<file path="config.mk">
export PLATFORM = ihp-sg13g2
export DESIGN_NAME = uart_mmio
export DESIGN_NICKNAME = d
export VERILOG_FILES = /design/src/rtl/uart_pkg.sv /design/src/rtl/uart_tx_fifo.sv /design/src/rtl/uart_mmio.sv
export SDC_FILE = /design/constraint.sdc
export NUM_CORES = 1
export LEC_CHECK = 0
export BUFFER_PORTS_ARGS = -buffer_cell sg13g2_buf_2
export CAP_MARGIN = 20
export CORE_ASPECT_RATIO = 0.5
export CORE_MARGIN = 25
export CORE_UTILIZATION = 43
export CTS_CLUSTER_SIZE = 7
export DETAILED_ROUTE_END_ITERATION = 8
export PLACE_DENSITY_LB_ADDON = 0.2
export SLEW_MARGIN = 10
export SYNTH_ARGS = -nofsm -noshare
export SYNTH_HDL_FRONTEND = slang
export SYNTH_HIERARCHICAL = 1
export SYNTH_SLANG_ARGS = --single-unit
</file>
<file path="constraint.sdc">
create_clock -name clk -period 3.9 [get_ports clk]
set_input_delay 0.195 -clock clk [delete_from_list [all_inputs] [get_ports clk]]
set_output_delay 0.195 -clock clk [all_outputs]
set_load 0.05 [all_outputs]
</file>
<file path="src/rtl/uart_pkg.sv">
// uart_pkg
// Shared definitions for the memory-mapped UART: register offsets (as seen
// on uart_addr[3:2]), bit positions inside the STATUS register, and the
// state encodings of the transmit and receive state machines.
package uart_pkg;

   localparam logic [1:0] OFF_TXDATA = 2'd0;
   localparam logic [1:0] OFF_RXDATA = 2'd1;
   localparam logic [1:0] OFF_STATUS = 2'd2;
   localparam logic [1:0] OFF_DIV    = 2'd3;

   localparam int ST_TX_BUSY    = 0;
   localparam int ST_TX_FULL    = 1;
   localparam int ST_RX_VALID   = 2;
   localparam int ST_RX_OVERRUN = 3;
   localparam int ST_FRAME_ERR  = 4;

   typedef enum logic [1:0] {
      TX_IDLE  = 2'd0,
      TX_START = 2'd1,
      TX_DATA  = 2'd2,
      TX_STOP  = 2'd3
   } tx_state_e;

   typedef enum logic [1:0] {
      RX_IDLE  = 2'd0,
      RX_START = 2'd1,
      RX_DATA  = 2'd2,
      RX_STOP  = 2'd3
   } rx_state_e;

endpackage

</file>
<file path="src/rtl/uart_tx_fifo.sv">
// uart_tx_fifo
// Small synchronous FIFO that buffers bytes waiting to be transmitted.
// Ports:
//   clk, rst_n   clock and asynchronous active-low reset
//   push, din    write side; a push into a full FIFO is dropped unless a
//                pop happens in the same cycle
//   pop, dout    read side; dout shows the oldest entry (first-word fall-through)
//   count        number of stored entries (0..DEPTH)
//   full, empty  occupancy flags
module uart_tx_fifo #(
   parameter int DEPTH = 4,
   parameter int WIDTH = 8
) (
   input  logic                     clk,
   input  logic                     rst_n,
   input  logic                     push,
   input  logic [WIDTH-1:0]         din,
   input  logic                     pop,
   output logic [WIDTH-1:0]         dout,
   output logic [$clog2(DEPTH):0]   count,
   output logic                     full,
   output logic                     empty
);

   localparam int AW = $clog2(DEPTH);

   logic [WIDTH-1:0] mem [DEPTH];
   logic [AW-1:0]    wr_ptr;
   logic [AW-1:0]    rd_ptr;
   logic             do_push;
   logic             do_pop;

   // A pop in the same cycle frees a slot, so a push to a full FIFO still lands.
   assign empty   = (count == '0);
   assign full    = (count == (AW+1)'(DEPTH));
   assign do_pop  = pop & ~empty;
   assign do_push = push & (~full | do_pop);
   assign dout    = mem[rd_ptr];

   // Pointers wrap naturally because DEPTH is a power of two.
   always_ff @(posedge clk or negedge rst_n) begin
      if (!rst_n) begin
         wr_ptr <= '0;
         rd_ptr <= '0;
         count  <= '0;
      end else begin
         if (do_push) wr_ptr <= wr_ptr + AW'(1);
         if (do_pop)  rd_ptr <= rd_ptr + AW'(1);
         case ({do_push, do_pop})
            2'b10:   count <= count + (AW+1)'(1);
            2'b01:   count <= count - (AW+1)'(1);
            default: count <= count;
         endcase
      end
   end

   // Storage has no reset; only the pointers define what is valid.
   always_ff @(posedge clk) begin
      if (do_push) mem[wr_ptr] <= din;
   end

endmodule

</file>
<file path="src/rtl/uart_mmio.sv">
// uart_mmio
// Memory-mapped 8N1 UART responder for the bus UART window.
// Ports:
//   clk, rst_n        clock and asynchronous active-low reset
//   uart_addr         bus address, bits [3:2] select TXDATA/RXDATA/STATUS/DIV
//   uart_write_data   write data
//   uart_wen          write strobe, already qualified by the UART window
//   uart_read_data    combinational register read data
//   tx, rx            serial out (idle high) and asynchronous serial in
//   irq               level interrupt: rx_valid | rx_overrun | frame_err
module uart_mmio
   import uart_pkg::*;
#(
   parameter int          TX_DEPTH  = 4,
   parameter logic [15:0] DIV_RESET = 16'd867
) (
   input  logic        clk,
   input  logic        rst_n,
   input  logic [63:0] uart_addr,
   input  logic [31:0] uart_write_data,
   input  logic        uart_wen,
   output logic [31:0] uart_read_data,
   output logic        tx,
   input  logic        rx,
   output logic        irq
);

   localparam int CW = $clog2(TX_DEPTH) + 1;

   logic [1:0]    sel;
   logic          wr_txdata, wr_rxdata, wr_status, wr_div;
   logic [15:0]   div;
   logic [CW-1:0] fifo_count;
   logic [7:0]    fifo_dout;
   logic          fifo_full, fifo_empty, tx_pop;
   logic          tx_busy, tx_full;
   tx_state_e     tx_state;
   logic [15:0]   tx_cnt;
   logic [2:0]    tx_bit;
   logic [7:0]    tx_shift;
   logic          rx_meta, rx_sync;
   rx_state_e     rx_state;
   logic [15:0]   rx_cnt;
   logic [2:0]    rx_bit;
   logic [7:0]    rx_shift;
   logic [16:0]   div_plus_one;
   logic [15:0]   half_wait;
   logic          rx_done, stop_ok, stop_bad, rx_valid_keep;
   logic          rx_valid, rx_overrun, frame_err;
   logic [7:0]    rx_byte;
   logic          unused_bits;

   assign sel       = uart_addr[3:2];
   assign wr_txdata = uart_wen && (sel == OFF_TXDATA);
   assign wr_rxdata = uart_wen && (sel == OFF_RXDATA);
   assign wr_status = uart_wen && (sel == OFF_STATUS);
   assign wr_div    = uart_wen && (sel == OFF_DIV);

   assign unused_bits = ^{uart_addr[63:4], uart_addr[1:0], uart_write_data[31:16], fifo_full};

   uart_tx_fifo #(.DEPTH(TX_DEPTH), .WIDTH(8)) u_fifo (
      .clk   (clk),
      .rst_n (rst_n),
      .push  (wr_txdata),
      .din   (uart_write_data[7:0]),
      .pop   (tx_pop),
      .dout  (fifo_dout),
      .count (fifo_count),
      .full  (fifo_full),
      .empty (fifo_empty)
   );

   assign tx_full = (fifo_count == CW'(TX_DEPTH));
   assign tx_busy = (tx_state != TX_IDLE) | ~fifo_empty;
   assign irq     = rx_valid | rx_overrun | frame_err;

   // A byte leaves the FIFO whenever a new frame starts: from idle, or
   // straight out of a finished stop bit so frames run back-to-back.
   always_comb begin
      tx_pop = 1'b0;
      if (!fifo_empty) begin
         if (tx_state == TX_IDLE) tx_pop = 1'b1;
         if (tx_state == TX_STOP && tx_cnt == '0) tx_pop = 1'b1;
      end
   end

   // Transmit state machine; each bit lasts DIV+1 cycles, with DIV reloaded
   // at every bit start so a DIV change only affects later bits.
   always_ff @(posedge clk or negedge rst_n) begin
      if (!rst_n) begin
         tx_state <= TX_IDLE;
         tx_cnt   <= '0;
         tx_bit   <= '0;
         tx_shift <= '0;
         tx       <= 1'b1;
      end else begin
         case (tx_state)
            TX_IDLE: begin
               if (!fifo_empty) begin
                  tx_state <= TX_START;
                  tx_shift <= fifo_dout;
                  tx_cnt   <= div;
                  tx       <= 1'b0;
               end
            end
            TX_START: begin
               if (tx_cnt == '0) begin
                  tx_state <= TX_DATA;
                  tx_bit   <= '0;
                  tx_cnt   <= div;
                  tx       <= tx_shift[0];
               end else begin
                  tx_cnt <= tx_cnt - 16'd1;
               end
            end
            TX_DATA: begin
               if (tx_cnt == '0) begin
                  tx_cnt <= div;
                  if (tx_bit == 3'd7) begin
                     tx_state <= TX_STOP;
                     tx       <= 1'b1;
                  end else begin
                     tx_bit   <= tx_bit + 3'd1;
                     tx_shift <= {1'b0, tx_shift[7:1]};
                     tx       <= tx_shift[1];
                  end
               end else begin
                  tx_cnt <= tx_cnt - 16'd1;
               end
            end
            TX_STOP: begin
               if (tx_cnt == '0) begin
                  if (!fifo_empty) begin
                     tx_state <= TX_START;
                     tx_shift <= fifo_dout;
                     tx_cnt   <= div;
                     tx       <= 1'b0;
                  end else begin
                     tx_state <= TX_IDLE;
                  end
               end else begin
                  tx_cnt <= tx_cnt - 16'd1;
               end
            end
            default: tx_state <= TX_IDLE;
         endcase
      end
   end

   // Two-flop synchroniser for the asynchronous serial input, idling high.
   always_ff @(posedge clk or negedge rst_n) begin
      if (!rst_n) begin
         rx_meta <= 1'b1;
         rx_sync <= 1'b1;
      end else begin
         rx_meta <= rx;
         rx_sync <= rx_meta;
      end
   end

   // The start bit is re-checked (DIV+1)/2 cycles after it is seen; the
   // counter is loaded with one less because the check edge itself counts.
   assign div_plus_one = {1'b0, div} + 17'd1;
   assign half_wait    = (div_plus_one[16:1] == '0) ? 16'd0 : div_plus_one[16:1] - 16'd1;
   assign rx_done      = (rx_state == RX_STOP) && (rx_cnt == '0);
   assign stop_ok      = rx_done & rx_sync;
   assign stop_bad     = rx_done & ~rx_sync;

   // Receive state machine: start check at mid-bit, then 8 data samples and
   // the stop sample spaced one bit period apart, LSB first.
   always_ff @(posedge clk or negedge rst_n) begin
      if (!rst_n) begin
         rx_state <= RX_IDLE;
         rx_cnt   <= '0;
         rx_bit   <= '0;
         rx_shift <= '0;
      end else begin
         case (rx_state)
            RX_IDLE: begin
               if (!rx_sync) begin
                  rx_state <= RX_START;
                  rx_cnt   <= half_wait;
               end
            end
            RX_START: begin
               if (rx_cnt == '0) begin
                  if (!rx_sync) begin
                     rx_state <= RX_DATA;
                     rx_bit   <= '0;
                     rx_cnt   <= div;
                  end else begin
                     rx_state <= RX_IDLE;
                  end
               end else begin
                  rx_cnt <= rx_cnt - 16'd1;
               end
            end
            RX_DATA: begin
               if (rx_cnt == '0) begin
                  rx_shift <= {rx_sync, rx_shift[7:1]};
                  rx_cnt   <= div;
                  if (rx_bit == 3'd7) rx_state <= RX_STOP;
                  else                rx_bit   <= rx_bit + 3'd1;
               end else begin
                  rx_cnt <= rx_cnt - 16'd1;
               end
            end
            RX_STOP: begin
               if (rx_cnt == '0) rx_state <= RX_IDLE;
               else              rx_cnt   <= rx_cnt - 16'd1;
            end
            default: rx_state <= RX_IDLE;
         endcase
      end
   end

   // A completion that coincides with an RXDATA acknowledge is treated as
   // landing in an empty holding register, so it is kept and not an overrun.
   assign rx_valid_keep = rx_valid & ~wr_rxdata;

   // Software-visible registers; a newly detected error beats its clear.
   always_ff @(posedge clk or negedge rst_n) begin
      if (!rst_n) begin
         div        <= DIV_RESET;
         rx_valid   <= 1'b0;
         rx_byte    <= '0;
         rx_overrun <= 1'b0;
         frame_err  <= 1'b0;
      end else begin
         if (wr_div) div <= uart_write_data[15:0];
         if (stop_ok && !rx_valid_keep) begin
            rx_byte  <= rx_shift;
            rx_valid <= 1'b1;
         end else if (wr_rxdata) begin
            rx_valid <= 1'b0;
         end
         if (stop_ok && rx_valid_keep)
            rx_overrun <= 1'b1;
         else if (wr_status && uart_write_data[ST_RX_OVERRUN])
            rx_overrun <= 1'b0;
         if (stop_bad)
            frame_err <= 1'b1;
         else if (wr_status && uart_write_data[ST_FRAME_ERR])
            frame_err <= 1'b0;
      end
   end

   // Zero-latency read mux straight off the registers.
   always_comb begin
      uart_read_data = '0;
      case (sel)
         OFF_RXDATA: uart_read_data = {23'b0, rx_valid, rx_byte};
         OFF_STATUS: begin
            uart_read_data[ST_TX_BUSY]    = tx_busy;
            uart_read_data[ST_TX_FULL]    = tx_full;
            uart_read_data[ST_RX_VALID]   = rx_valid;
            uart_read_data[ST_RX_OVERRUN] = rx_overrun;
            uart_read_data[ST_FRAME_ERR]  = frame_err;
         end
         OFF_DIV:    uart_read_data = {16'b0, div};
         default:    uart_read_data = '0;
      endcase
   end

endmodule

</file>
==> results of run 1 <==
==> critical path, cell delays in order (launching register included) <==
cell      delay, ns
dfrbpq_1       0.21
nor4_2         0.20
and4_1         0.26
nand4_1        0.25
a21oi_2        0.22
nor2b_2        0.09
nand2_2        0.06
nand3b_1       0.48
mux2_1         0.25
==> state kept, by name (all words and copies together) (netlist names), 2 cells and up <==
register / count
div: 16
rx_bit: 3
rx_byte: 8
rx_cnt: 16
rx_shift: 8
rx_state: 2
tx_bit: 3
tx_cnt: 16
tx_shift: 8
tx_state: 2
u_fifo/count: 3
u_fifo/mem: 32
u_fifo/rd_ptr: 2
u_fifo/wr_ptr: 2
==> routing by layer <==
layer | up-vias | GRT usage [%] | wire, um
Metal1 | 2981 | - | -
Metal2 | 2655 | 15.9 | 13500
Metal3 | 99 | 10.9 | 11400
Metal4 | 4 | 0 | 516
Metal5 | - | 0 | 63
==> layout by cell type (no fill, tap or decap), types with 32 or more instances in the layout <==
| cell type | n |
|---|---|
| buf_1 | 53 |
| dfrbpq_1 | 127 |
| buf_8 | 33 |
| a21oi_1 | 34 |
| inv_1 | 38 |
| o21ai_1 | 75 |
| mux2_1 | 79 |
| tiehi | 32 |
| nor2_1 | 47 |
| nand2_1 | 53 |
| buf_2 | 39 |
==> final cells by class <==
class | instances | area share [%]
multi-input combinational | 527 | 39.8
tie | 48 | 2.31
timing repair buffer | 95 | 5.22
inverter | 38 | 1.38
clock inverter | 1 | 0.0361
clock buffer | 49 | 9.98
sequential | 127 | 41.3
==> per-stage QoR <==
step                setup slack, ns  util [%]  instances  hold WS (ns)  power [mW]
floorplan                      2.22         -        818         0.184        3.32
global placement               1.83      45.3        832         0.186        3.54
detailed placement             1.78      45.3        832         0.188        3.57
CTS                            1.76      50.5        885       0.00637        5.28
global route                   1.57      50.5        885       0.00185        5.50
finish                         1.77      50.5        885        0.0252        5.27
==> worst max-delay path by stage <==
| stage | end | slack (ns) |
|---|---|---|
| after detailed placement | u_fifo/mem[0][0] | 1.78 |
| after global placement | u_fifo/mem[0][1] | 1.83 |
| after global routing | u_fifo/mem[0][0] | 1.57 |
| after CTS | u_fifo/mem[0][1] | 1.76 |
| final | u_fifo/mem[0][5] | 1.77 |
| after floorplan | u_fifo/mem[1][0] | 2.22 |
==> report_power, final <==
group / switching [mW] / internal (mW) / total (mW)
Sequential: 0.232 / 2.35 / 2.59
Combinational: 0.487 / 0.489 / 0.976
Clock: 0.498 / 1.21 / 1.71
==> results.tsv, run 1 <==
stage	metric	value	unit
outcome	status	complete, but fails checks	
outcome	failing checks	fanout limit	
worst_setup_path	r2r setup slk	1.77	ns
drt	drt wl/cell	28.8	um
worst_hold_path	HP Start	uart_write_data[5]	
floorplan	CORE AREA	29800	um2
placed_design	Area after DPL	13500	um2
drt	Final ANT Viol Nets	0	
clock_network	Worst-path clk slew	0.03	ns
worst_setup_path	Reg2Reg Depth	8	
drt	# DRC	0	
drt	final wirelength	25500	um
power_and_ir_drop	maximum vdd drop	0.00385	V
yosys	Mapped Avg Cell Area	17.0	um2
timing	Tcrit/Tclk final	54.7	%
finish	area of the multi-input gates	6000	um2
floorplan	Die Y	174	um
power_and_ir_drop	Lkg Pwr	1020	nW
timing	final hold violation count	0	
finish	NumNets Final	986	
finish	area grow syn2layout	14.7	%
timing	crit path time final	2.13	ns
finish	diode count	0	
timing	final slew viol count	0	
timing	Setup-failing EPs final	0	
worst_setup_path	Worst Path Required	4.14	ns
timing	max-fanout violation count	1	
floorplan	cell row count	32	
yosys	mapped cell area	13100	um2
timing	Fmax	469	MHz
worst_hold_path	Hold Path Sink	div[5]	
floorplan	die area	51600	um2
worst_setup_path	crit path from	tx_cnt[8]	
clock_network	Worst-Skew Late Latency	0.36	ns
global_routing	grt ovf	0	
clock_network	Num CTS Buffers	49	
clock_network	clk buf depth	3	
worst_setup_path	CP Capture Type	flop	
worst_setup_path	Worst setup SP type	flop	
global_routing	global-route wire length before repair	40700	um
placed_design	Port Buffers	39	
drt	first-pass iteration count of the detailed router	4	
drt	via count	5739	
clock_network	post_cts resized	0	
placed_design	hpwl dp	18900	um
power_and_ir_drop	power density over the cells	350	nW/um2
timing	Slew @ Worst Pin	0.588	ns
worst_setup_path	R2R Path End	u_fifo/mem[0][5]	
worst_hold_path	hold path cells	2	
clock_network	Sink Count	127	
worst_setup_path	WP data arrival	2.38	ns
global_routing	number of global-route vias before repair	6037	
worst_setup_path	Crit Path Category	reg2reg	
clock_network	CTS Hold Bufs	3	
timing	Rel. slew slack	76.6	%
drt	starting DRC count in detailed routing	307	
clock_network	H-tree depth	5	
placed_design	GP Congestion	0.469	
drt	Via density	6.48	
finish	post-route cell area	15100	um2
timing	RSZ-0062 raised after global routing	false	
global_routing	largest net degree at the start of global routing	17	
clock_network	clk root buf	buf_8	
finish	share of layout cells above drive strength 1	12.0	%
clock_network	Post-CTS Setup Inserts	0	
finish	register area	6220	um2
worst_setup_path	r2r startpoint	tx_cnt[8]	
timing	setup_tns	0	ns
yosys	Post-Synthesis Cells	772	
clock_network	TritonCTS clock tree	done	
floorplan	IO Pins	134	
job	MaxCap Viol Count	0	
finish	fillers	1687	
floorplan	Tapcells	0	
floorplan	Starting Density	44.0	%
worst_hold_path	worst hold path class	in2reg	
global_routing	gr usage total	6.58	%
yosys	Synth warnings	4	
floorplan	DIE WIDTH	297	um
worst_setup_path	Max FO, Critical Path	8	
timing	Clock Skew	0.00520	ns
global_routing	initial antenna violation count	0	
Power figures use the tool's default switching activity.
==> inputs of run 2 (changes only) <==
Settings changed: ABC_AREA set to 1.
Clock period 3.9 ns to 2.15 ns, I/O delays scaled along.
==> results.tsv, run 2 <==
stage	metric	value	unit	change
outcome	status	complete, but fails checks		
outcome	failing checks	fanout limit		
job	MaxCap Viol Count	0		unchanged
worst_setup_path	Crit Path Category	reg2reg		
floorplan	Tapcells	0		unchanged
finish	most common cell after layout, fill and taps aside	nand2_1		
timing	Fmax	472	MHz	+0.70%
global_routing	number of global-route vias before repair	6638		+10%
power_and_ir_drop	internal cell power	7.50	mW	+85%
timing	Clock Skew	0.0119	ns	+0.00669 ns
power_and_ir_drop	Sw Pwr	2.71	mW	+120%
power_and_ir_drop	Gate power share	23.6	%	+5.1 points
power_and_ir_drop	Clock power frac	30.6	%	-1.9 points
floorplan	CORE AREA	29900	um2	+0.19%
worst_hold_path	Hold Path Sink	div[3]		
worst_setup_path	Worst setup SP type	flop		
timing	final hold violation count	0		unchanged
worst_hold_path	hold path cells	3		+1
finish	max reg flops	32		unchanged
worst_setup_path	Worst Path Required	2.38	ns	-1.76 ns
power_and_ir_drop	switch share	26.6	%	+3.5 points
drt	starting DRC count in detailed routing	399		+30%
drt	first-pass iteration count of the detailed router	5		+1
timing	max-fanout violation count	1		unchanged
clock_network	Sink Count	127		unchanged
global_routing	initial antenna violation count	0		unchanged
global_routing	most used routing layer in global routing	Metal2		
global_routing	global-route wire length before repair	43200	um	+6.0%
timing	Rel. slew slack	84.9	%	+8.3 points
global_routing	gr usage total	7.00	%	+0.42 points
worst_setup_path	R2R Path End	u_fifo/mem[0][6]		
drt	final wirelength	27700	um	+8.4%
worst_hold_path	worst hold path class	in2reg		
floorplan	Starting Density	44.2	%	+0.16 points
timing	final slew viol count	0		unchanged
worst_setup_path	CP Capture Type	flop		
finish	commonest non-fill, non-tap cells in the layout	nand2_1 (230), o21ai_1 (126), dfrbpq_1 (123), buf_1 (102), inv_1 (89)		
finish	fillers	1702		+0.89%
worst_setup_path	r2r setup slk	0.03	ns	-1.74 ns
finish	Biggest register	u_fifo/mem		
worst_setup_path	WP data arrival	2.35	ns	-0.03 ns
clock_network	TritonCTS clock tree	done		
drt	Final ANT Viol Nets	0		unchanged
timing	final hold slack	0.0170	ns	-0.00828 ns
floorplan	die area	51800	um2	+0.42%
yosys	Post-Synthesis Cells	951		+23%
worst_setup_path	Reg2Reg Depth	20		+12
finish	area grow syn2layout	23.4	%	
timing	Setup-failing EPs final	0		unchanged
global_routing	largest net degree at the start of global routing	17		unchanged
global_routing	GR Layer Usage Metal4	0.0743	%	+0.074 points
drt	Via density	5.74		-11%
timing	Slew @ Worst Pin	0.379	ns	-0.209 ns
worst_hold_path	HP Start	uart_write_data[3]		
clock_network	H-tree depth	5		unchanged
clock_network	clk root buf	buf_8		
timing	Tcrit/Tclk final	98.5	%	+44 points
clock_network	Num CTS Buffers	49		unchanged
drt	# DRC	0		unchanged
floorplan	cell row count	32		unchanged
power_and_ir_drop	maximum vdd drop	0.00944	V	+150%
worst_setup_path	r2r startpoint	tx_cnt[1]		
drt	drt wl/cell	23.5	um	-18%
clock_network	Worst-Skew Late Latency	0.37	ns	about the same
timing	crit path time final	2.12	ns	-0.0149 ns
placed_design	hpwl dp	20800	um	+11%
drt	via count	6761		+18%
power_and_ir_drop	Sequential Power Share	45.8	%	-3.2 points
finish	NumNets Final	1277		+30%
yosys	Mapped Avg Cell Area	13.9	um2	-18%
worst_setup_path	Max FO, Critical Path	8		unchanged
power_and_ir_drop	power density over the cells	626	nW/um2	+79%
clock_network	Worst-path clk slew	0.02	ns	about the same
yosys	Synth warnings	4		unchanged
timing	RSZ-0062 raised after global routing	true		
floorplan	IO Pins	134		unchanged
floorplan	Die Y	174	um	+0.20%
power_and_ir_drop	Lkg Pwr	948	nW	-6.9%
placed_design	Port Buffers	39		unchanged
floorplan	DIE WIDTH	298	um	+0.23%
clock_network	clk buf depth	3		unchanged
placed_design	GP Congestion	0.460		-2.0%
finish	share of layout cells above drive strength 1	14.1	%	+2.1 points
global_routing	grt ovf	0		unchanged
global_routing	Metal3 usage	11.0	%	+0.078 points
global_routing	GR Metal2 Demand/Resource	17.7	%	+1.7 points
finish	diode count	0		unchanged
power_and_ir_drop	Tot Pwr	10.2	mW	+94%
yosys	mapped cell area	13200	um2	+0.55%
run 2: how the worst max path moves through the flow:
stage          startpoint                to  slack (ns)  cells after the start
2_1_floorplan   tx_cnt[1]  u_fifo/mem[1][0]       -0.04                     20
3_3_place_gp    tx_cnt[1]  u_fifo/mem[0][4]       -0.04                     20
3_5_place_dp    tx_cnt[1]  u_fifo/mem[2][1]       -0.04                     20
4_1_cts         tx_cnt[1]  u_fifo/mem[1][0]        0.02                     20
5_1_grt         tx_cnt[1]  u_fifo/mem[3][0]       -0.19                     20
6_report        tx_cnt[1]  u_fifo/mem[0][6]        0.03                     20
run 2: area by class of cell:
class / count / area (um2) / area share (%)
clock buffer: 50 / 1510 / 9.27
sequential: 127 / 6230 / 38.2
tie: 48 / 348 / 2.14
multi-input combinational: 673 / 5950 / 36.5
inverter: 92 / 523 / 3.20
timing repair buffer: 186 / 1740 / 10.7
clock inverter: 1 / 5.44 / 0.0334
run 2: power groups by stage:
stage	Clock, mW	Sequential (mW)	Combinational [mW]
global route	3.28	4.75	2.73
global placement	0	4.68	2.26
floorplan	0	4.56	1.80
detailed placement	0	4.70	2.30
CTS	3.15	4.68	2.34
finish	3.13	4.68	2.41
run 2: through the flow:
step,std cells,area (um2),util (%),worst slack (ns),setup TNS [ns]
6_report,1177,16300,54.5,0.0319,0
4_1_cts,1151,15900,53.3,0.0182,0
3_5_place_dp,1082,14100,47.3,-0.0352,-0.504
2_1_floorplan,997,13600,-,-0.0358,-0.691
3_3_place_gp,1082,14100,47.3,-0.0353,-0.274
5_1_grt,1177,16300,54.5,-0.193,-5.64
run 2: per-layer routing:
metal	vias to the layer above	share of wire, %	wire (um)
Metal5	-	0	0
Metal4	0	2.8	783
Metal3	128	42	11700
Metal2	3059	55	15200
Metal1	3574	-	-
run 2: critical path, stage by stage (launching register included):
cell and delay, ns:
dfrbpq_2 0.18, nor3_2 0.12, nand2b_2 0.08, nor4_2 0.15, nand2b_2 0.09, nor4_2 0.11
nand2b_1 0.11, nor2_2 0.10, nand2_2 0.07, nor2_2 0.07, nand2b_2 0.07, nand2_2 0.05
inv_2 0.04, nor3_2 0.17, inv_8 0.05, nand3_1 0.05, nand2_2 0.08, inv_2 0.05
nand3_1 0.11, buf_4 0.14, o21ai_1 0.10
run 2: what timing repair did:
| action | CTS | global route |
|---|---|---|
| resized for setup | 1 | 37 |
| setup endpoints to repair | 34 | 65 |
| pin swaps | 4 | 21 |
| setup buffers | 1 | 26 |
| hold buffers | 17 | 0 |
| hold endpoints to repair | 20 | 0 |
==> inputs of run 3 (changes only) <==
Settings changed: RECOVER_POWER set to 100.
==> results.tsv, run 3 (same netlist as run 2, synthesis figures left out) <==
stage	metric	value	unit	change
timing	worst setup margin	0.0205	ns	-0.0115 ns
timing	Setup-failing EPs final	0		unchanged
placed_design	GP Congestion	0.460		unchanged
worst_setup_path	CP cell instances	nor3_2, nand2b_2, nor4_2, nand2b_2, nor4_2, nand2b_1, nor2_2, nand2_2, nor2_2, nand2b_2, nand2_2, inv_2, nor3_2, inv_8, nand3_1, nand2_2, inv_2, nand3_1, buf_4, o21ai_1		
power_and_ir_drop	power density over the cells	628	nW/um2	+0.21%
placed_design	Placed Cells	1082		unchanged
placed_design	pre-CTS setup slack	-0.0352	ns	unchanged
floorplan	cell row count	32		unchanged
timing	setup_tns	0	ns	unchanged
timing	final hold violation count	0		unchanged
clock_network	Num CTS Buffers	49		unchanged
floorplan	Tapcells	0		unchanged
finish	NumNets Final	1277		unchanged
clock_network	Worst-path clk slew	0.02	ns	about the same
worst_setup_path	r2r startpoint	tx_cnt[1]		
finish	max reg flops	32		unchanged
drt	first-pass iteration count of the detailed router	4		-1
drt	# DRC	0		unchanged
worst_hold_path	Hold Path Sink	div[3]		
placed_design	hpwl dp	20800	um	unchanged
global_routing	gr usage total	7.00	%	unchanged
clock_network	H-tree depth	5		unchanged
timing	final hold slack	0.0101	ns	-0.00683 ns
clock_network	Worst-Skew Late Latency	0.37	ns	about the same
finish	Non-Filler Instances	1177		unchanged
global_routing	number of global-route vias before repair	6638		unchanged
worst_setup_path	Max FO, Critical Path	8		unchanged
worst_setup_path	Worst setup SP type	flop		
drt	via count	6749		-0.18%
floorplan	CORE AREA	29900	um2	unchanged
clock_network	TritonCTS clock tree	done		
worst_setup_path	CP Capture Type	flop		
floorplan	Die Y	174	um	unchanged
worst_setup_path	CP max stage cell	dfrbpq_2		
placed_design	Area after DPL	14100	um2	unchanged
floorplan	DIE WIDTH	298	um	unchanged
finish	share of layout cells above drive strength 1	12.1	%	-2.0 points
power_and_ir_drop	Lkg Pwr	948	nW	about the same
power_and_ir_drop	maximum vdd drop	0.00944	V	about the same
global_routing	grt ovf	0		unchanged
timing	Tcrit/Tclk final	99.0	%	+0.53 points
worst_setup_path	Worst Path Required	2.38	ns	about the same
power_and_ir_drop	Tot Pwr	10.2	mW	about the same
global_routing	largest net degree at the start of global routing	17		unchanged
timing	Fmax	470	MHz	-0.54%
worst_setup_path	crit path from	tx_cnt[1]		
clock_network	Sink Count	127		unchanged
finish	fin util	54.4	%	-0.16 points
floorplan	die area	51800	um2	unchanged
finish	post-route cell area	16300	um2	-0.30%
placed_design	Port Buffers	39		unchanged
finish	area grow syn2layout	23.1	%	
worst_setup_path	R2R Path End	u_fifo/mem[0][6]		
timing	max-fanout violation count	1		unchanged
timing	Slew @ Worst Pin	0.365	ns	-0.0139 ns
worst_setup_path	CP peak stage delay	0.18	ns	about the same
worst_setup_path	r2r setup slk	0.02	ns	about the same
timing	Clock Skew	0.0105	ns	-0.00140 ns
worst_setup_path	Reg2Reg Depth	20		unchanged
finish	Biggest register	u_fifo/mem		
worst_setup_path	Crit Path Category	reg2reg		
outcome	status	complete, but fails checks		
finish	most common cell after layout, fill and taps aside	nand2_1		
worst_hold_path	hold path cells	3		unchanged
floorplan	IO Pins	134		unchanged
outcome	failing checks	fanout limit		
finish	commonest non-fill, non-tap cells in the layout	nand2_1 (230), o21ai_1 (126), buf_1 (123), dfrbpq_1 (123), inv_1 (89)		
timing	final slew viol count	0		unchanged
worst_hold_path	worst hold path class	in2reg		
global_routing	global-route wire length before repair	43200	um	unchanged
timing	Rel. slew slack	85.4	%	+0.55 points
finish	diode count	0		unchanged
clock_network	clk root buf	buf_8		
drt	drt wl/cell	23.5	um	-0.19%
drt	Via density	5.73		-0.18%
worst_setup_path	cell family with the largest share of critical-path delay	simple AND/OR/NAND/NOR gates		
timing	crit path time final	2.13	ns	+0.0115 ns
clock_network	clk buf depth	3		unchanged
worst_setup_path	WP data arrival	2.36	ns	about the same
floorplan	Starting Density	44.2	%	unchanged
drt	final wirelength	27600	um	-0.19%
timing	RSZ-0062 raised after global routing	true		
drt	starting DRC count in detailed routing	393		-1.5%
global_routing	initial antenna violation count	0		unchanged
job	MaxCap Viol Count	0		unchanged
worst_hold_path	HP Start	uart_write_data[3]		
worst_setup_path	WP buf/inv	4		unchanged
drt	Final ANT Viol Nets	0		unchanged
run 3: routing by layer:
metal   wire [um]  global-route usage, %  vias up
Metal5          0                      0        -
Metal4        596                 0.0743        0
Metal3      11700                   11.0      112
Metal2      15300                   17.7     3061
Metal1          -                      -     3576
run 3: layout make-up:
type,instances,area [um2]
clock buffers,50,1510
clock inverters,1,5.44
fillers,1717,13600
inverters,92,523
multi-input cells,673,5940
flip-flops and latches,127,6230
tie cells,48,348
repair buffers,186,1700
run 3: worst max-delay path by stage:
stage	end	cells after the start	slack, ns
floorplan	u_fifo/mem[1][0]	20	-0.04
global placement	u_fifo/mem[0][4]	20	-0.04
detailed placement	u_fifo/mem[2][1]	20	-0.04
CTS	u_fifo/mem[1][0]	20	0.02
global route	u_fifo/mem[3][0]	20	-0.19
finish	u_fifo/mem[0][6]	20	0.02
run 3: what timing repair did:
action,in CTS,in global routing
endpoints found under the setup margin,34,65
setup buffers,1,26
hold buffers,17,0
endpoints found under the hold margin,20,0
pin swaps,4,21
gates resized for setup,1,37
run 3: power breakdown:
part / switching (mW) / internal [mW]
registers: 0.366 / 4.31
clock network: 0.920 / 2.21
logic: 1.43 / 0.973
run 3: worst register-to-register path, stage by stage, from the launching register on:
cell and delay, ns:
dfrbpq_2 0.18, nor3_2 0.12, nand2b_2 0.08, nor4_2 0.15, nand2b_2 0.09, nor4_2 0.11, nand2b_1 0.11, nor2_2 0.10
nand2_2 0.08, nor2_2 0.07, nand2b_2 0.07, nand2_2 0.05, inv_2 0.04, nor3_2 0.17, inv_8 0.05, nand3_1 0.05
nand2_2 0.08, inv_2 0.05, nand3_1 0.12, buf_4 0.14, o21ai_1 0.10
